===== src/rtl/sequenciador_busca_pkg.sv =====
// Shared definitions for the fetch/execute sequencer and the opcode decoder:
// sequencer state encoding and the opcodes the sequencer reacts to.
package sequenciador_busca_pkg;

  typedef enum logic [1:0] {
    BUSCA     = 2'b00,
    EXECUTA   = 2'b01,
    ESPERA_IN = 2'b10,
    PARADO    = 2'b11
  } estado_t;

  localparam logic [4:0] OP_IN  = 5'b00010;
  localparam logic [4:0] OP_HLT = 5'b00001;

  localparam int JUMPE_W = 32;

  // An IN instruction cannot commit until the user has confirmed the input.
  function automatic logic bloqueia_in(input logic op_entrada,
                                       input logic entrada_valida);
    return op_entrada & ~entrada_valida;
  endfunction

endpackage


===== src/rtl/sequenciador_busca_if.sv =====
// Bundle between the control unit/decoder side and the fetch sequencer.
// master = control unit side, slave = sequencer.
interface sequenciador_busca_if
  import sequenciador_busca_pkg::*;
#(
  parameter int ENDR_W = 10
);
  logic               jump;
  logic [JUMPE_W-1:0] jumpE;
  logic               halt;
  logic               opEntrada;
  logic               entradaValida;
  logic               continuar;
  logic [ENDR_W-1:0]  pc;
  logic               executa;
  logic               parado;
  logic               aguardandoEntrada;

  modport master (
    output jump, jumpE, halt, opEntrada, entradaValida, continuar,
    input  pc, executa, parado, aguardandoEntrada
  );

  modport slave (
    input  jump, jumpE, halt, opEntrada, entradaValida, continuar,
    output pc, executa, parado, aguardandoEntrada
  );
endinterface


===== src/rtl/sequenciador_busca_contador_pc.sv =====
// Program counter register: loads a branch target or increments with
// natural wrap-around at 2^ENDR_W.
module contador_pc #(
  parameter int              ENDR_W     = 10,
  parameter logic [ENDR_W-1:0] PC_INICIAL = '0
) (
  input  logic              clock,
  input  logic              reset,
  input  logic              i_atualiza,
  input  logic              i_salta,
  input  logic [ENDR_W-1:0] i_alvo,
  output logic [ENDR_W-1:0] o_pc
);

  localparam logic [ENDR_W-1:0] UM = {{(ENDR_W-1){1'b0}}, 1'b1};

  logic [ENDR_W-1:0] r_pc;
  logic [ENDR_W-1:0] w_proximo;

  always_comb begin
    w_proximo = r_pc;
    if (i_atualiza) begin
      w_proximo = i_salta ? i_alvo : r_pc + UM;
    end
  end

  always_ff @(posedge clock or negedge reset) begin
    if (!reset) begin
      r_pc <= PC_INICIAL;
    end else begin
      r_pc <= w_proximo;
    end
  end

  assign o_pc = r_pc;

endmodule


===== src/rtl/sequenciador_busca.sv =====
// Instruction fetch/execute sequencer: drives the instruction-memory address
// and issues the single-cycle commit strobe that gates architectural writes.
module sequenciador_busca
  import sequenciador_busca_pkg::*;
#(
  parameter int                ENDR_W     = 10,
  parameter logic [ENDR_W-1:0] PC_INICIAL = '0
) (
  input  logic               clock,
  input  logic               reset,
  sequenciador_busca_if.slave bus
);

  estado_t           r_estado;
  estado_t           w_proximo_estado;
  logic              w_executa;
  logic              w_atualiza_pc;
  logic              w_salta;
  logic [ENDR_W-1:0] w_pc;
  logic [ENDR_W-1:0] w_alvo;
  logic [JUMPE_W-ENDR_W-1:0] w_jumpE_unused;

  // Only the low ENDR_W bits of the branch target address instruction memory.
  assign w_alvo         = bus.jumpE[ENDR_W-1:0];
  assign w_jumpE_unused = bus.jumpE[JUMPE_W-1:ENDR_W];

  always_ff @(posedge clock or negedge reset) begin
    if (!reset) begin
      r_estado <= BUSCA;
    end else begin
      r_estado <= w_proximo_estado;
    end
  end

  // Priority inside EXECUTA: halt, then a blocked IN, then commit.
  always_comb begin
    w_proximo_estado = r_estado;
    case (r_estado)
      BUSCA: w_proximo_estado = EXECUTA;
      EXECUTA: begin
        if (bus.halt) begin
          w_proximo_estado = PARADO;
        end else if (bloqueia_in(bus.opEntrada, bus.entradaValida)) begin
          w_proximo_estado = ESPERA_IN;
        end else begin
          w_proximo_estado = BUSCA;
        end
      end
      ESPERA_IN: begin
        if (bus.entradaValida) begin
          w_proximo_estado = BUSCA;
        end
      end
      PARADO: begin
        if (bus.continuar) begin
          w_proximo_estado = BUSCA;
        end
      end
      default: w_proximo_estado = BUSCA;
    endcase
  end

  // Commit is a decode of state and decoder lines; parado/aguardandoEntrada
  // depend on the state register alone.
  always_comb begin
    w_executa     = 1'b0;
    w_atualiza_pc = 1'b0;
    w_salta       = 1'b0;
    case (r_estado)
      EXECUTA: begin
        if (!bus.halt && !bloqueia_in(bus.opEntrada, bus.entradaValida)) begin
          w_executa     = 1'b1;
          w_atualiza_pc = 1'b1;
          w_salta       = bus.jump;
        end
      end
      ESPERA_IN: begin
        if (bus.entradaValida) begin
          w_executa     = 1'b1;
          w_atualiza_pc = 1'b1;
          w_salta       = bus.jump;
        end
      end
      PARADO: begin
        w_atualiza_pc = bus.continuar;
      end
      default: begin
        w_executa = 1'b0;
      end
    endcase
  end

  assign bus.executa           = w_executa;
  assign bus.parado            = (r_estado == PARADO);
  assign bus.aguardandoEntrada = (r_estado == ESPERA_IN);
  assign bus.pc                = w_pc;

  contador_pc #(
    .ENDR_W    (ENDR_W),
    .PC_INICIAL(PC_INICIAL)
  ) u_contador_pc (
    .clock     (clock),
    .reset     (reset),
    .i_atualiza(w_atualiza_pc),
    .i_salta   (w_salta),
    .i_alvo    (w_alvo),
    .o_pc      (w_pc)
  );

endmodule


===== src/flat_wrapper.sv =====
// flat-port wrapper written by rule: the top's interface ports become plain ports
module sequenciador_busca_flat import sequenciador_busca_pkg::*;
#(
  parameter int                ENDR_W     = 10,
  parameter logic [ENDR_W-1:0] PC_INICIAL = '0
)
  (clock, reset, bus_jump, bus_jumpE, bus_halt, bus_opEntrada, bus_entradaValida, bus_continuar, bus_pc, bus_executa, bus_parado, bus_aguardandoEntrada);
  sequenciador_busca_if #(.ENDR_W(ENDR_W)) bus_i ();
  input  logic clock;
  input  logic reset;
  input wire logic [$bits(bus_i.jump)-1:0] bus_jump;
  input wire logic [$bits(bus_i.jumpE)-1:0] bus_jumpE;
  input wire logic [$bits(bus_i.halt)-1:0] bus_halt;
  input wire logic [$bits(bus_i.opEntrada)-1:0] bus_opEntrada;
  input wire logic [$bits(bus_i.entradaValida)-1:0] bus_entradaValida;
  input wire logic [$bits(bus_i.continuar)-1:0] bus_continuar;
  output wire logic [$bits(bus_i.pc)-1:0] bus_pc;
  output wire logic [$bits(bus_i.executa)-1:0] bus_executa;
  output wire logic [$bits(bus_i.parado)-1:0] bus_parado;
  output wire logic [$bits(bus_i.aguardandoEntrada)-1:0] bus_aguardandoEntrada;
  assign bus_i.jump = bus_jump;
  assign bus_i.jumpE = bus_jumpE;
  assign bus_i.halt = bus_halt;
  assign bus_i.opEntrada = bus_opEntrada;
  assign bus_i.entradaValida = bus_entradaValida;
  assign bus_i.continuar = bus_continuar;
  assign bus_pc = bus_i.pc;
  assign bus_executa = bus_i.executa;
  assign bus_parado = bus_i.parado;
  assign bus_aguardandoEntrada = bus_i.aguardandoEntrada;
  sequenciador_busca #(.ENDR_W(ENDR_W), .PC_INICIAL(PC_INICIAL)) u_core (.clock(clock), .reset(reset), .bus(bus_i));
endmodule

===== config.mk =====
export PLATFORM = asap7
export DESIGN_NAME = sequenciador_busca_flat
export DESIGN_NICKNAME = d
export VERILOG_FILES = /design/src/rtl/sequenciador_busca_pkg.sv /design/src/rtl/sequenciador_busca_if.sv /design/src/rtl/sequenciador_busca_contador_pc.sv /design/src/rtl/sequenciador_busca.sv /design/src/flat_wrapper.sv
export SDC_FILE = /design/constraint.sdc
export NUM_CORES = 1
export LEC_CHECK = 0
export ABC_CLOCK_PERIOD_IN_PS = 430
export CAP_MARGIN = 20
export CORE_MARGIN = 2
export CORE_UTILIZATION = 55
export CORNER = WC
export CTS_CLUSTER_DIAMETER = 5
export DETAILED_ROUTE_END_ITERATION = 6
export DONT_BUFFER_PORTS = 1
export HOLD_SLACK_MARGIN = 5.0
export PLACE_DENSITY = 0.86
export SYNTH_ARGS = -nofsm -noshare
export SYNTH_HDL_FRONTEND = slang
export SYNTH_SLANG_ARGS = --single-unit

===== constraint.sdc =====
# times in ps, capacitances in fF
create_clock -name clock -period 430 [get_ports clock]
set_input_delay 21.5 -clock clock [delete_from_list [all_inputs] [get_ports clock]]
set_output_delay 21.5 -clock clock [all_outputs]
set_load 5 [all_outputs]

===== asap7_excerpts/config.mk =====
# From asap7/config.mk (excerpt)
# The design's config.mk overrides what is set with ?=.
export DONT_USE_CELLS          = *x1p*_ASAP7* *xp*_ASAP7*
export DONT_USE_CELLS          += SDF* ICG*
export IO_PLACER_H             ?= M4
export IO_PLACER_V             ?= M5
export PLACE_DENSITY ?= 0.60
export MIN_ROUTING_LAYER       ?= M2
export MIN_CLK_ROUTING_LAYER   ?= M4
export MAX_ROUTING_LAYER       ?= M7

===== asap7_excerpts/tech.lef =====
# From asap7/lef/asap7_tech_1x_201209.lef (excerpt)
LAYER M1
  TYPE ROUTING ;
  DIRECTION VERTICAL ;
  PITCH 0.036 ;
  WIDTH 0.018 ;
END M1
LAYER M2
  TYPE ROUTING ;
  DIRECTION HORIZONTAL ;
  WIDTH 0.018 ;
  PITCH 0.045 0.036 ;
END M2
LAYER M3
  TYPE ROUTING ;
  DIRECTION VERTICAL ;
  PITCH 0.036 ;
  WIDTH 0.018 ;
END M3
LAYER M4
  TYPE ROUTING ;
  DIRECTION HORIZONTAL ;
  PITCH 0.048 ;
  WIDTH 0.024 ;
END M4
LAYER M5
  TYPE ROUTING ;
  DIRECTION VERTICAL ;
  PITCH 0.048 ;
  WIDTH 0.024 ;
END M5
LAYER M6
  TYPE ROUTING ;
  DIRECTION HORIZONTAL ;
  PITCH 0.064 ;
  WIDTH 0.032 ;
END M6
LAYER M7
  TYPE ROUTING ;
  DIRECTION VERTICAL ;
  PITCH 0.064 ;
  WIDTH 0.032 ;
  TYPE ROUTING ;
  DIRECTION VERTICAL ;
END M7
# From asap7/lef/asap7sc7p5t_28_R_1x_220121a.lef (excerpt)
SITE asap7sc7p5t
  CLASS CORE ;
  SIZE 0.054 BY 0.270 ;
END asap7sc7p5t

===== asap7_excerpts/setRC.tcl =====
# From asap7/setRC.tcl (excerpt)
# Resistance in kohm and capacitance in fF, per um of wire. Final timing uses extracted values instead.
set_layer_rc -layer M2 -resistance 4.62311E-02 -capacitance 1.84542E-01
set_layer_rc -layer M3 -resistance 3.63251E-02 -capacitance 1.53955E-01
set_layer_rc -layer M4 -resistance 2.03083E-02 -capacitance 1.89434E-01
set_layer_rc -layer M5 -resistance 1.93005E-02 -capacitance 1.71593E-01
set_layer_rc -layer M6 -resistance 1.18619E-02 -capacitance 1.76146E-01
set_layer_rc -layer M7 -resistance 1.25311E-02 -capacitance 1.47030E-01
set_wire_rc -signal -resistance 3.23151E-02 -capacitance 1.73323E-01
set_wire_rc -clock -resistance 5.13971E-02 -capacitance 1.44549E-01

===== asap7_excerpts/cells.lib =====
/* Parts of the Liberty data used for synthesis and timing (excerpt, values as in the source).
   Cells: for some kinds of gate, the type with the most total area after synthesis of run 1. It
   also covers part of the worst setup path after synthesis of run 1. Delay tables are given for
   some arcs of that path. Where several tables fit an arc's edges, the slowest sets its delay;
   tables that set no delay on this path are left out. Further tables are examples, with their first
   few index points only. All files have the units and conditions of the first. Other cells,
   attributes and tables are omitted. */
/* asap7/lib/NLDM/asap7sc7p5t_AO_RVT_SS_nldm_211120.lib.gz */
library (asap7sc7p5t_AO_RVT_SS_nldm_211120) {
  delay_model : table_lookup;
  capacitive_load_unit (1,ff);
  leakage_power_unit : "1pW";
  time_unit : "1ps";
  voltage_unit : "1V";
  input_threshold_pct_fall : 50;
  input_threshold_pct_rise : 50;
  nom_temperature : 100;
  nom_voltage : 0.63;
  output_threshold_pct_fall : 50;
  output_threshold_pct_rise : 50;
  slew_lower_threshold_pct_fall : 10;
  slew_lower_threshold_pct_rise : 10;
  slew_upper_threshold_pct_fall : 90;
  slew_upper_threshold_pct_rise : 90;
  operating_conditions (PVT_0P63V_100C) {
    process : 1;
    temperature : 100;
    voltage : 0.63;
  }
  lu_table_template (delay_template_7x7_x1) {
    variable_1 : input_net_transition;
    variable_2 : total_output_net_capacitance;
  }
  cell (AO221x1_ASAP7_75t_R) {
    area : 0.1458;
    pin (Y) {
      direction : output;
      function : "(A1 * A2) + (B1 * B2) + (C)";
      timing () {
        related_pin : "A2";
        timing_sense : positive_unate;
        timing_type : combinational;
        when : "(A1 * !B1 * !B2 * !C)";
        cell_rise (delay_template_7x7_x1) {
          index_1 ("5, 10, 20, 40, 80, 160, 320");
          index_2 ("0.72, 1.44, 2.88, 5.76, 11.52, 23.04, 46.08");
          values ( \
            "37.4248, 43.3024, 53.5598, 72.6113, 109.79, 183.616, 330.869", \
            "38.7241, 44.6127, 54.8704, 73.9408, 111.098, 184.942, 332.213", \
            "41.3295, 47.2351, 57.4805, 76.5568, 113.728, 187.568, 334.839", \
            "46.5535, 52.443, 62.4797, 81.5321, 118.683, 192.488, 339.779", \
            "56.0018, 61.9689, 72.2343, 91.3508, 128.558, 202.386, 349.684", \
            "70.3133, 76.5214, 87.0473, 106.107, 143.432, 217.357, 364.659", \
            "91.7054, 98.4429, 109.403, 128.871, 166.243, 240.227, 387.891" \
          );
        }
      }
    }
    pin (A1) {
      direction : input;
      capacitance : 0.437155;
    }
    pin (A2) {
      direction : input;
      capacitance : 0.404668;
    }
    pin (B1) {
      direction : input;
      capacitance : 0.483656;
    }
    pin (B2) {
      direction : input;
      capacitance : 0.451061;
    }
    pin (C) {
      direction : input;
      capacitance : 0.447895;
    }
  }
}
/* asap7/lib/NLDM/asap7sc7p5t_INVBUF_RVT_SS_nldm_220122.lib.gz */
library (asap7sc7p5t_INVBUF_RVT_SS_nldm_211120) {
  lu_table_template (delay_template_7x7_x1) {
    variable_1 : input_net_transition;
    variable_2 : total_output_net_capacitance;
  }
  cell (INVx1_ASAP7_75t_R) {
    area : 0.04374;
    pin (Y) {
      direction : output;
      function : "!A";
      timing () {
        related_pin : "A";
        timing_sense : negative_unate;
        timing_type : combinational;
        cell_rise (delay_template_7x7_x1) {
          index_1 ("5, 10, 20, 40, 80, 160, 320");
          index_2 ("0.72, 1.44, 2.88, 5.76, 11.52, 23.04, 46.08");
          values ( \
            "9.93603, 14.6233, 23.8787, 42.3144, 79.1168, 152.711, 299.817", \
            "11.7055, 16.4251, 25.6911, 44.1006, 80.8881, 154.471, 301.598", \
            "15.21, 20.0288, 29.3156, 47.7034, 84.4857, 158.116, 305.027", \
            "20.1677, 26.8262, 36.9058, 55.3468, 92.0173, 165.379, 312.396", \
            "26.7299, 36.0015, 49.924, 70.5385, 107.323, 180.453, 327.172", \
            "35.0102, 47.861, 67.3146, 96.2208, 137.845, 211.234, 357.597", \
            "45.5214, 63.2034, 89.6068, 130.32, 188.379, 272.288, 419.513" \
          );
        }
      }
    }
    pin (A) {
      direction : input;
      capacitance : 0.578766;
    }
  }
}
/* asap7/lib/NLDM/asap7sc7p5t_OA_RVT_SS_nldm_211120.lib.gz */
library (asap7sc7p5t_OA_RVT_SS_nldm_211120) {
  lu_table_template (delay_template_7x7_x1) {
    variable_1 : input_net_transition;
    variable_2 : total_output_net_capacitance;
  }
  power_lut_template (power_template_7x7_x1) {
    variable_1 : input_transition_time;
    variable_2 : total_output_net_capacitance;
  }
  cell (OA211x2_ASAP7_75t_R) {
    area : 0.11664;
    leakage_power () {
      value : 2244.72;
    }
    pin (Y) {
      direction : output;
      function : "(A1 * B * C) + (A2 * B * C)";
      timing () {
        related_pin : "B";
        timing_sense : positive_unate;
        timing_type : combinational;
        when : "(A1 * !A2 * C)";
        cell_rise (delay_template_7x7_x1) {
          index_1 ("5, 10, 20, 40, 80, 160, 320");
          index_2 ("1.44, 2.88, 5.76, 11.52, 23.04, 46.08, 92.16");
          values ( \
            "38.8606, 45.3558, 56.3004, 75.8177, 113.157, 187.057, 334.455", \
            "40.259, 46.7814, 57.7156, 77.2451, 114.58, 188.487, 335.882", \
            "42.9015, 49.4173, 60.3467, 79.8734, 117.222, 191.123, 338.524", \
            "48.0849, 54.5806, 65.5004, 85.0264, 122.377, 196.284, 343.685", \
            "56.939, 63.5229, 74.5486, 94.1304, 131.513, 205.408, 352.821", \
            "69.511, 76.3504, 87.5727, 107.378, 145.106, 218.968, 366.325", \
            "85.0829, 92.5913, 104.281, 124.368, 161.913, 236.003, 383.517" \
          );
        }
      }
      internal_power () {
        related_pin : "C";
        when : "(!A1 * A2 * B)";
        rise_power (power_template_7x7_x1) {
          index_1 ("5, 10, 20");
          index_2 ("1.44, 2.88");
          values ( \
            "0.144204, 0.147983", \
            "0.143526, 0.147316", \
            "0.142332, 0.146423" \
          );
        }
      }
    }
    pin (A1) {
      direction : input;
      capacitance : 0.452518;
    }
    pin (A2) {
      direction : input;
      capacitance : 0.481403;
    }
    pin (B) {
      direction : input;
      capacitance : 0.364942;
    }
    pin (C) {
      direction : input;
      capacitance : 0.375156;
    }
  }
}
/* asap7/lib/NLDM/asap7sc7p5t_SEQ_RVT_SS_nldm_220123.lib */
library (asap7sc7p5t_SEQ_RVT_SS_nldm_220123) {
  power_lut_template (passive_power_template_7x1) {
    variable_1 : input_transition_time;
  }
  cell (DFFASRHQNx1_ASAP7_75t_R) {
    area : 0.37908;
    leakage_power () {
      value : 4004.39;
    }
    pin (QN) {
      direction : output;
      function : "IQN";
    }
    pin (CLK) {
      direction : input;
      capacitance : 0.433982;
      internal_power () {
        when : "(!D * !RESETN * !SETN * !QN)";
        rise_power (passive_power_template_7x1) {
          index_1 ("5, 10");
          values ( \
            "0.212268, 0.210696" \
          );
        }
      }
    }
    pin (D) {
      direction : input;
      capacitance : 0.527811;
    }
    pin (RESETN) {
      direction : input;
      capacitance : 0.704025;
    }
    pin (SETN) {
      direction : input;
      capacitance : 1.02641;
    }
    ff (IQN,IQNN) {
      clear : "!SETN";
      clocked_on : "CLK";
      next_state : "!D";
      preset : "!RESETN";
    }
  }
}
/* asap7/lib/NLDM/asap7sc7p5t_SIMPLE_RVT_SS_nldm_211120.lib.gz */
library (asap7sc7p5t_SIMPLE_RVT_SS_nldm_211120) {
  cell (AND2x2_ASAP7_75t_R) {
    area : 0.08748;
    leakage_power () {
      value : 2258.46;
    }
    pin (Y) {
      direction : output;
      function : "(A * B)";
    }
    pin (A) {
      direction : input;
      capacitance : 0.447496;
    }
    pin (B) {
      direction : input;
      capacitance : 0.490388;
    }
  }
}

# Use of the excerpt's cells after synthesis of run 1
# synth_cells_by_type
cell_type,n,total_area_um2
DFFASRHQNx1,12,4.549
OA211x2,7,0.816
AND2x2,8,0.700
INVx1,16,0.700
AO221x1,2,0.292
other types (24),53,5.628
all cells,98,12.685

# Worst setup path after synthesis of run 1, arc by arc
# OpenSTA, ideal clock, no wires.
# synth_path_start
path_kind,register to register
launch_clk_at_ps,0.0
# synth_arcs
cell_type,pins,edge_in_out,in_slew_ps,fanout,output_load_fF,cell_delay_ps
DFFASRHQNx1,CLK to QN,rise to fall,0.0,6,4.91,116.6
INVx1,A to Y,fall to rise,79.1,4,2.36,44.6
AND2x2,B to Y,rise to rise,53.7,3,5.75,58.0
AO22x1,A2 to Y,rise to rise,48.9,2,5.40,77.1
AO221x1,A2 to Y,rise to rise,83.9,1,0.36,53.7
OA211x2,B to Y,rise to rise,18.1,1,0.51,38.2
BUFx2,A to Y,rise to rise,16.1,1,0.53,25.1
# synth_capture
arrival_time_ps,413.3
t_required_ps,396.7
setup_slack_ps,-16.6

==> results of run 1 <==
-- cells in the final DEF, fill, tap and decap left out, types with 2 or more instances in the layout --
cell / n
OR3x1: 4
AOI21x1: 4
AND3x1: 2
AO21x1: 3
DFFASRHQNx1: 12
AND2x2: 8
BUFx2: 44
OR2x2: 2
OR4x1: 5
AO31x2: 2
AO221x1: 2
TIEHIx1: 12
NOR2x1: 4
NAND2x1: 5
AND4x1: 3
INVx1: 16
OA211x2: 7
-- Yosys cell counts (all sizes together) (2+ instances only) --
library cell,number,area [um2]
INV,16,0.6998
DFFASRHQN,12,4.549
AND2,8,0.6998
BUF,7,0.6269
OA211,7,0.8165
NAND2,5,0.4374
NOR2,5,0.4957
OR4,5,0.5103
AO21,4,0.3645
AOI21,4,0.4666
OR3,4,0.3499
AND4,3,0.3062
AND3,2,0.1750
AO221,2,0.2916
AO22,2,0.2624
AO31,2,0.4666
OR2,2,0.1750
-- layer usage --
layer | vias up | global-route usage [%] | share of wire [%]
M1 | 431 | - | -
M4 | 25 | 3.539 | 16
M3 | 88 | 9.652 | 48
M5 | 0 | 1.552 | 5.5
M7 | - | 0 | 0
M2 | 592 | 8.776 | 30
M6 | 0 | 0 | 0
-- power by group through the flow --
stage          combinational, uW  clock (uW)  sequential [uW]
2_1_floorplan                105           0             60.3
3_3_place_gp                 119           0             59.4
3_5_place_dp                 121           0             59.7
4_1_cts                      128        20.5             59.0
5_1_grt                      139        21.4             58.2
6_report                     134        20.3             57.3
-- registers in the layout (all words and copies together) (netlist names) --
register and flops:
u_core.r_estado 2, u_core.u_contador_pc.o_pc 10
-- logic make-up (layout without fill, tap and decap cells) --
| logic type | after synthesis | in the layout | synth area share, % |
|---|---|---|---|
| DFF | 12 | 12 | 35.86 |
| and+or+nand+nor | 36 | 36 | 26.67 |
| other | 1 | 12 | 0.3448 |
| buffers and inverters | 23 | 62 | 10.46 |
| AOI/OAI and AO/OA | 26 | 26 | 26.67 |
-- per-stage QoR --
stage	cell area [um2]	instances	utilization [%]	hold WS (ps)	power (uW)
floorplan	13.18	109	-	-6.748	164.8
global placement	14.71	152	68.22	-6.308	178.8
detailed placement	14.71	152	68.22	-6.240	181.1
CTS	16.71	178	77.48	5.781	207.3
global route	17.07	182	79.18	6.251	218.7
finish	17.07	182	79.18	5.576	211.9
-- area by class of cell --
cell class	count	area, um2	share of cell area, %
Clock buffer	4	0.3937	2.306
Multi-Input combinational cell	62	6.780	39.71
Inverter	16	0.6998	4.099
Sequential cell	12	4.549	26.64
Tap cell	34	0.9914	5.807
Tie cell	12	0.5249	3.074
Timing Repair Buffer	42	3.135	18.36
-- critical path: cells and delay by family (launching register included) --
kind | cells | cell delay (ps)
flops | 1 | 103
compound gates | 4 | 189
simple gates | 1 | 16
buf+inv | 2 | 101
-- repair_timing --
| action | in CTS | in global routing |
|---|---|---|
| setup buffers | 0 | 2 |
| hold endpoints to repair | 22 | 2 |
| endpoints found under the setup margin | 0 | 6 |
| hold buffers | 22 | 2 |
-- worst paths after layout --
| check | to | slack, ps | depth (start not counted) |
|---|---|---|---|
| min reg2reg | u_core.u_contador_pc.o_pc[3] | 121 | 2 |
| max | u_core.u_contador_pc.o_pc[9] | 14 | 7 |
| max reg2reg | u_core.u_contador_pc.o_pc[9] | 14 | 7 |
| max in group asynchronous | u_core.u_contador_pc.o_pc[5] | 397 | 3 |
| min | u_core.u_contador_pc.o_pc[3] | 6 | 3 |
| min in group clock | u_core.u_contador_pc.o_pc[1] | 12 | 4 |
==> run summary, run 1 <==
# rows = 17
First-pass GRT wire length = 489 um
Clock Tree Buf Depth = 2
Async S/R FF share, synth = 100.0%
Detail Route M3 WL = 148 um
Post-DP HPWL = 238 um
Synth cell types = 29
Routed vias = 1136
Data arrival, critical path = 470 ps
Final wirelength = 308 um
Layout Nets = 188
Power Dens Cells = 12410 nW/um2
Antenna diodes = 0
Layout area overhead = 34.59%
DR DRC count = 0
Reg-to-reg startpoint = u_core.r_estado[0]
Crit path time final = 416.0 ps
All-Layer GR Usage = 4.813%
Cell count after synthesis = 98
Final Max Tran Viols = 0
Switching Share = 45.50%
Die height = 8.802 um
Clock Sinks = 12
GR Overflow Total = 0
CTS Buf Count = 3
VDD IR-drop max = 5.775 mV
Clock latency on the worst-skew pair = 60 ps
Share of post-route cells with drive strength above 1 = 46.62%
Critical-path maximum fanout = 13
Fillcell total = 107
NetSw = 96.41 uW
Post-DRT Antenna Nets = 0
Largest net degree at the start of global routing = 14
Period utilisation layout = 96.74%
Initial DRC count = 24
Number of iterations in the first detailed-routing pass = 4
Outcome = complete, no violations
Logic pwr share = 63.4%
Final Hold Fails = 0
Clock transition at path regs = 36 ps
Mapped cell area = 12.69 um2
Worst Tran Pin Value = 149.5 ps
Slew margin rel. = 53.29%
Worst setup margin = 14.03 ps
Critical path capture point type = flip-flop
M2 wire length = 93 um
Highest clock rate = 2404 MHz
Number of global-route vias before repair = 1085
Sequential Power Share = 27.0%
Wirelength per Cell = 1.692 um
Vias per cell = 6.242
Root Buffer = BUFx2
Final TNS setup = 0 ps
Top FF cell, synth = DFFASRHQNx1
Clock power frac = 9.6%
Syn avg cell area = 0.1294 um2
Startpoint Class = flip-flop
Maxcap violations = 0
Htree depth = 1
Worst path max stage delay = 103 ps
CORE AREA = 21.56 um2
CP required = 484 ps
Critical-path cell list = BUFx2, NOR2x2, AO22x1, AOI21x1, BUFx2, AOI21x1, OA211x2
CTS tree = done
Synth Register Bits = 12
Gates resized, CTS repair = 0
Pleak = 0.1607 uW
Crit-path slowest cell = DFFASRHQNx1
Launch point of the worst path = u_core.r_estado[0]
Starting Density = 58.82%
Die width = 8.802 um
M4 WL post-DR = 49 um
Fraction of the yosys area taken by sequential cells = 35.86%
Die area = 77.48 um2
Yosys warnings = 1
Clk_skew = 4.124 ps
# setup viols final = 0
Dpl ws = 7.935 ps
GPL Wtd Cong = 0.5674
Count of input and output buffers = 0
P_int = 115.3 uW
I/O Pins = 52
Worst hold path type = primary input to async pin
Crit path kind = flip-flop to flip-flop
Power figures use the tool's default switching activity.
==> run 2: changes to the inputs <==
--- a/config.mk
+++ b/config.mk
@@ -5,16 +5,16 @@
 export SDC_FILE = /design/constraint.sdc
 export NUM_CORES = 1
 export LEC_CHECK = 0
-export ABC_CLOCK_PERIOD_IN_PS = 430
+export ABC_CLOCK_PERIOD_IN_PS = 530
 export CAP_MARGIN = 20
 export CORE_MARGIN = 2
-export CORE_UTILIZATION = 55
+export CORE_UTILIZATION = 38
 export CORNER = WC
 export CTS_CLUSTER_DIAMETER = 5
 export DETAILED_ROUTE_END_ITERATION = 6
 export DONT_BUFFER_PORTS = 1
 export HOLD_SLACK_MARGIN = 5.0
-export PLACE_DENSITY = 0.86
+export PLACE_DENSITY = 0.65
 export SYNTH_ARGS = -nofsm -noshare
 export SYNTH_HDL_FRONTEND = slang
 export SYNTH_SLANG_ARGS = --single-unit
==> constraint.sdc (replaced) <==
# times in ps, capacitances in fF
create_clock -name clock -period 530 [get_ports clock]
set_input_delay 26.5 -clock clock [delete_from_list [all_inputs] [get_ports clock]]
set_output_delay 26.5 -clock clock [all_outputs]
set_load 5 [all_outputs]
==> run 2 against run 1 <==
  * Combinational power fell by 34%
  * Count of clock-buffer cells in the layout did not move
  * Final area fell by 6.7%
  * Sequential share of layout area rose by 1.9 points
  * Hold slack improved by 5.0 ps
  * Largest cell class unchanged
==> run summary, run 2 (synthesis gave the netlist of run 1 again) <==
GR Overflow Total = 0 (unchanged)
Clock Sinks = 12 (unchanged)
Detail Route M3 WL = 141 um (-4.7%)
# setup viols final = 0 (unchanged)
Final Max Tran Viols = 0 (unchanged)
Htree depth = 1 (unchanged)
Vias per cell = 6.006 (-3.8%)
Routed vias = 1027 (-9.6%)
Power Dens Cells = 9801 nW/um2 (-21%)
Final TNS setup = 0 ps (unchanged)
VDD IR-drop max = 6.333 mV (+9.7%)
Initial DRC count = 13 (-46%)
Worst hold path type = primary input to async pin
Startpoint Class = flip-flop
CTS tree = done
Layout area overhead = 25.51%
Clock latency on the worst-skew pair = 60 ps (about the same)
Crit path kind = flip-flop to flip-flop
Power, Total = 156.0 uW (-26%)
DP Cell Count = 144 (-5.3%)
DR DRC count = 0 (unchanged)
Die width = 9.777 um (+11%)
Count of input and output buffers = 0 (unchanged)
All-Layer GR Usage = 3.794% (-1.0 points)
Number of flip-flops under the largest register name = 10 (unchanged)
Post-CTS setup buffers = 0 (unchanged)
Final Hold Fails = 0 (unchanged)
Fillcell total = 177 (+65%)
Slew margin rel. = 36.60% (-17 points)
GPL Wtd Cong = 0.5323 (-6.2%)
Clk_skew = 4.544 ps (+0.4203 ps)
Gates resized, CTS repair = 0 (unchanged)
M2 wire length = 106 um (+14%)
CP required = 591 ps (+107 ps)
Wirelength per Cell = 1.766 um (+4.4%)
Final Cell Area = 15.92 um2 (-6.7%)
Final std cells w/o fill = 171 (-6.0%)
Highest clock rate = 2077 MHz (-14%)
FF-to-FF path depth = 6 (-1)
Unrepaired setup endpoints after global routing = false
M4 WL post-DR = 40 um (-18%)
Critical-path maximum fanout = 17 (+4)
Number of iterations in the first detailed-routing pass = 3 (-1)
GR Util M4 = 2.575% (-0.96 points)
Critical path capture point type = flip-flop
Number of global-route vias before repair = 975 (-10%)
Starting Density = 41.04% (-18 points)
Share of post-route cells with drive strength above 1 = 38.93% (-7.7 points)
Maxcap violations = 0 (unchanged)
Post-DRT Antenna Nets = 0 (unchanged)
Clock Tree Buf Depth = 2 (unchanged)
CTS Buf Count = 3 (unchanged)
Crit path time final = 481.5 ps (+65.52 ps)
Commonest non-fill, non-tap cell in the layout = BUFx2
Clock transition at path regs = 37 ps (about the same)
Die area = 95.59 um2 (+23%)
Data arrival, critical path = 543 ps (+73 ps)
Period utilisation layout = 90.85% (-5.9 points)
DP Area = 13.85 um2 (-5.8%)
Gr busiest metal = M2
Pleak = 0.1387 uW (-14%)
First-pass GRT wire length = 475 um (-2.9%)
Commonest non-fill, non-tap cells in the layout = BUFx2, INVx1, DFFASRHQNx1, TIEHIx1, AND2x2
Layout Nets = 171 (-9.0%)
CORE AREA = 30.91 um2 (+43%)
Global Route M2 Usage = 7.611% (-1.2 points)
Outcome = complete, no violations
# rows = 20 (+3)
Worst Tran Pin Value = 202.9 ps (+53.42 ps)
Largest net degree at the start of global routing = 18 (+4)
Antenna diodes = 0 (unchanged)
Root Buffer = BUFx2
I/O Pins = 52 (unchanged)
Post-layout util = 51.51% (-28 points)
Post-DP HPWL = 236.1 um (-0.80%)
Final wirelength = 302 um (-1.9%)
M3 GRT Util = 7.150% (-2.5 points)
Die height = 9.777 um (+11%)
-- run 2: cell count changes in the layout (fill, tap and decap cells not counted), sizes merged --
cell,change
BUF,-17
-- run 2: worst max-delay path, stage by stage, from the launching register on --
cell         delay (ps)
DFFASRHQNx1         134
INVx1                49
AND3x1               55
AOI21x1              65
OA211x2              99
AO221x1              47
BUFx2                30
-- run 2: final timing paths --
check | startpoint | to | slack, ps
max reg2reg | u_core.r_estado[1] | u_core.u_contador_pc.o_pc[4] | 49
max in group asynchronous | reset | u_core.r_estado[0] | 490
min in group clock | bus_jumpE[0] | u_core.u_contador_pc.o_pc[0] | 11
max | u_core.r_estado[1] | u_core.u_contador_pc.o_pc[4] | 49
min reg2reg | u_core.u_contador_pc.o_pc[3] | u_core.u_contador_pc.o_pc[3] | 120
min | reset | u_core.u_contador_pc.o_pc[7] | 11
-- run 2: power by group --
part	switching, uW	internal [uW]
sequential	13.4	37.0
clock	7.06	9.46
combinational	53.0	36.0
-- run 2: area by class of cell --
type	count	area, um2	share of cell area, %
clock buffer	4	0.3937	2.473
inverter	16	0.6998	4.396
multi-input combinational	62	6.765	42.49
sequential	12	4.549	28.57
tap	40	1.166	7.326
tie	12	0.5249	3.297
timing repair buffer	25	1.823	11.45
-- run 2: metal layers --
layer,vias to the layer above,part of all wire (%)
M7,-,0
M6,0,0
M5,0,4.3
M4,17,13
M3,72,47
M2,541,35
M1,397,-
-- run 2: timing repair --
item | 4_1_cts | 5_1_grt
setup endpoints to repair | 0 | 0
hold buffers | 20 | 3
endpoints found under the hold margin | 22 | 3
-- run 2: through the flow --
step	hold slack, ps	setup WS (ps)
2_1_floorplan	-1.748	83.41
3_3_place_gp	-1.249	82.04
3_5_place_dp	-1.261	74.29
4_1_cts	5.835	47.79
5_1_grt	5.967	36.21
6_report	10.58	48.50
==> run 3: changes to the inputs <==
--- a/config.mk
+++ b/config.mk
@@ -5,14 +5,16 @@
 export SDC_FILE = /design/constraint.sdc
 export NUM_CORES = 1
 export LEC_CHECK = 0
-export ABC_CLOCK_PERIOD_IN_PS = 530
+export ABC_CLOCK_PERIOD_IN_PS = 545
 export CAP_MARGIN = 20
 export CORE_MARGIN = 2
 export CORE_UTILIZATION = 38
 export CORNER = WC
 export CTS_CLUSTER_DIAMETER = 5
+export CTS_CLUSTER_SIZE = 24
 export DETAILED_ROUTE_END_ITERATION = 6
 export DONT_BUFFER_PORTS = 1
+export GPL_ROUTABILITY_DRIVEN = 0
 export HOLD_SLACK_MARGIN = 5.0
 export PLACE_DENSITY = 0.65
 export SYNTH_ARGS = -nofsm -noshare
==> constraint.sdc (replaced) <==
# times in ps, capacitances in fF
create_clock -name clock -period 545 [get_ports clock]
set_input_delay 27.25 -clock clock [delete_from_list [all_inputs] [get_ports clock]]
set_output_delay 27.25 -clock clock [all_outputs]
set_load 5 [all_outputs]
==> run 3 against run 2 <==
  * Die area is the same
  * Wire length shrank 0.99%
  * Register-to-register slack improved by 14 ps
  * Maximum frequency decreased by 0.28%
  * Largest power group unchanged
  * Clock power shrank 2%
  * Power shrank 3.7%
  * Count of clock-buffer cells in the layout unchanged
  * Hold slack lost 1.2 ps
  * Final area is 0.92% lower
  * Largest cell class unchanged
  * Critical path depth unchanged
==> run summary, run 3 (synthesis gave the netlist of run 1 again) <==
Outcome = complete, no violations
GR Overflow Total = 0 (unchanged)
Htree depth = 1 (unchanged)
VDD IR-drop max = 5.066 mV (-20%)
All-Layer GR Usage = 3.852% (+0.058 points)
Hold path depth = 3
Reg-to-reg startpoint = u_core.r_estado[1]
Post-layout util = 51.04% (-0.47 points)
# rows = 20 (unchanged)
Share of post-route cells with drive strength above 1 = 37.98% (-0.95 points)
Hold Path End = u_core.u_contador_pc.o_pc[2]
CTS Buf Count = 3 (unchanged)
Unrepaired setup endpoints after global routing = false
Startpoint Class = flip-flop
Final Hold Fails = 0 (unchanged)
Critical path capture point type = flip-flop
Min-delay src = bus_jumpE[2]
Clock latency on the worst-skew pair = 61 ps (about the same)
Critical-path maximum fanout = 17 (unchanged)
Number of global-route vias before repair = 962 (-1.3%)
CORE AREA = 30.91 um2 (unchanged)
Post-DRT Antenna Nets = 0 (unchanged)
Root Buffer = BUFx2
Highest clock rate = 2071 MHz (-0.28%)
Register area = 4.549 um2 (unchanged)
Crit-path leading delay family = compound AO/OA/AOI/OAI gates
Number of iterations in the first detailed-routing pass = 2 (-1)
Antenna diodes = 0 (unchanged)
Post-DP HPWL = 235.9 um (about the same)
Slew margin rel. = 36.87% (+0.27 points)
Die height = 9.777 um (unchanged)
Starting Density = 41.04% (unchanged)
R2R Path End = u_core.u_contador_pc.o_pc[4]
Worst hold path type = primary input to flip-flop
Clock Tree Buf Depth = 2 (unchanged)
Worst Tran Pin Value = 202.0 ps (-0.8649 ps)
Layout area overhead = 24.36%
Final TNS setup = 0 ps (unchanged)
FF-to-FF path depth = 6 (unchanged)
Commonest non-fill, non-tap cells in the layout = BUFx2, INVx1, DFFASRHQNx1, TIEHIx1, AND2x2
Die area = 95.59 um2 (unchanged)
Clock transition at path regs = 36 ps (about the same)
Worst path max stage delay = 134 ps (about the same)
Crit path kind = flip-flop to flip-flop
Period utilisation layout = 88.60% (-2.3 points)
DR DRC count = 0 (unchanged)
Count of input and output buffers = 0 (unchanged)
Critical-path cell list = INVx1, AND3x1, AOI21x1, OA211x2, AO221x1, BUFx2
Data arrival, critical path = 544 ps (+2 ps)
Die width = 9.777 um (unchanged)
Crit-path slowest cell = DFFASRHQNx1
DP Cell Count = 143 (-0.69%)
Clk_skew = 4.315 ps (-0.2285 ps)
Gates resized, CTS repair = 0 (unchanged)
Pleak = 0.1365 uW (-1.6%)
Critical path buffer and inverter count = 2 (unchanged)
Final std cells w/o fill = 169 (-1.2%)
Area of the multi-input gates = 6.765 um2 (unchanged)
Layout Nets = 169 (-1.2%)
CP required = 606 ps (+15 ps)
Initial DRC count = 23 (+10)
Worst hold margin = 9.380 ps (-1.205 ps)
Clock Sinks = 12 (unchanged)
Maxcap violations = 0 (unchanged)
Commonest non-fill, non-tap cell in the layout = BUFx2
Power Dens Cells = 9521 nW/um2 (-2.9%)
CTS tree = done
Routed vias = 1042 (+1.5%)
I/O Pins = 52 (unchanged)
Wirelength per Cell = 1.769 um (+0.18%)
Final Max Tran Viols = 0 (unchanged)
Vias per cell = 6.166 (+2.7%)
# setup viols final = 0 (unchanged)
Crit path time final = 482.8 ps (+1.349 ps)
Largest net degree at the start of global routing = 18 (unchanged)
First-pass GRT wire length = 478 um (+0.63%)
Final wirelength = 299 um (-0.99%)
Fillcell total = 176 (-0.56%)
Power, Total = 150.2 uW (-3.7%)
R2r setup slk = 62 ps (+14 ps)
Number of flip-flops under the largest register name = 10 (unchanged)
Post-CTS setup buffers = 0 (unchanged)
[run 3: changes by cell type in the layout (fill, tap and decap cells not counted)]
cell | previous run | this run
BUFx2 | 28 | 26
[run 3: what timing repair did]
action	in CTS	in global routing
hold buffers	19	3
endpoints found under the hold margin	22	3
setup endpoints to repair	0	0
[run 3: worst max-delay path by stage]
stage / from / endpoint / slack [ps] / cells after the start
after global routing: u_core.r_estado[1] / u_core.u_contador_pc.o_pc[4] / 47 / 6
after global placement: u_core.r_estado[1] / u_core.u_contador_pc.o_pc[5] / 97 / 5
final: u_core.r_estado[1] / u_core.u_contador_pc.o_pc[4] / 62 / 6
after floorplan: u_core.r_estado[1] / u_core.u_contador_pc.o_pc[5] / 98 / 6
after detailed placement: u_core.r_estado[1] / u_core.u_contador_pc.o_pc[4] / 91 / 5
after CTS: u_core.r_estado[1] / u_core.u_contador_pc.o_pc[4] / 64 / 6
[run 3: area by class of cell]
| cell class | instances | area share (%) |
|---|---|---|
| clock buffer | 4 | 2.495 |
| inverter | 16 | 4.436 |
| multi-input combinational | 62 | 42.88 |
| sequential | 12 | 28.84 |
| tap | 40 | 7.394 |
| tie | 12 | 3.327 |
| timing repair buffer | 23 | 10.63 |
[run 3: layer usage]
metal	part of all wire, %	routed length, um	up-vias	GRT usage [%]
M7	0	0	-	0
M3	45	134	76	6.929
M2	36	108	555	7.943
M1	-	-	393	-
M4	13	39	18	2.284
M5	5.7	17	0	1.858
M6	0	0	0	0
[run 3: where the power goes]
| group | switching [uW] | total, uW | internal [uW] |
|---|---|---|---|
| Combinational | 51.4 | 85.0 | 33.6 |
| Clock | 6.93 | 16.1 | 9.20 |
| Sequential | 13.0 | 49.0 | 36.0 |
[run 3: tightest hold or removal path, stage by stage]
cell and delay (ps):
BUFx2 23, AND2x2 29, AO31x2 19
[run 3: metrics by stage]
stage               instance area, um2  worst slack [ps]
floorplan                        13.17             98.41
global placement                 13.78             97.07
detailed placement               13.78             90.86
CTS                              15.56             64.09
global route                     15.78             47.33
finish                           15.78             62.16
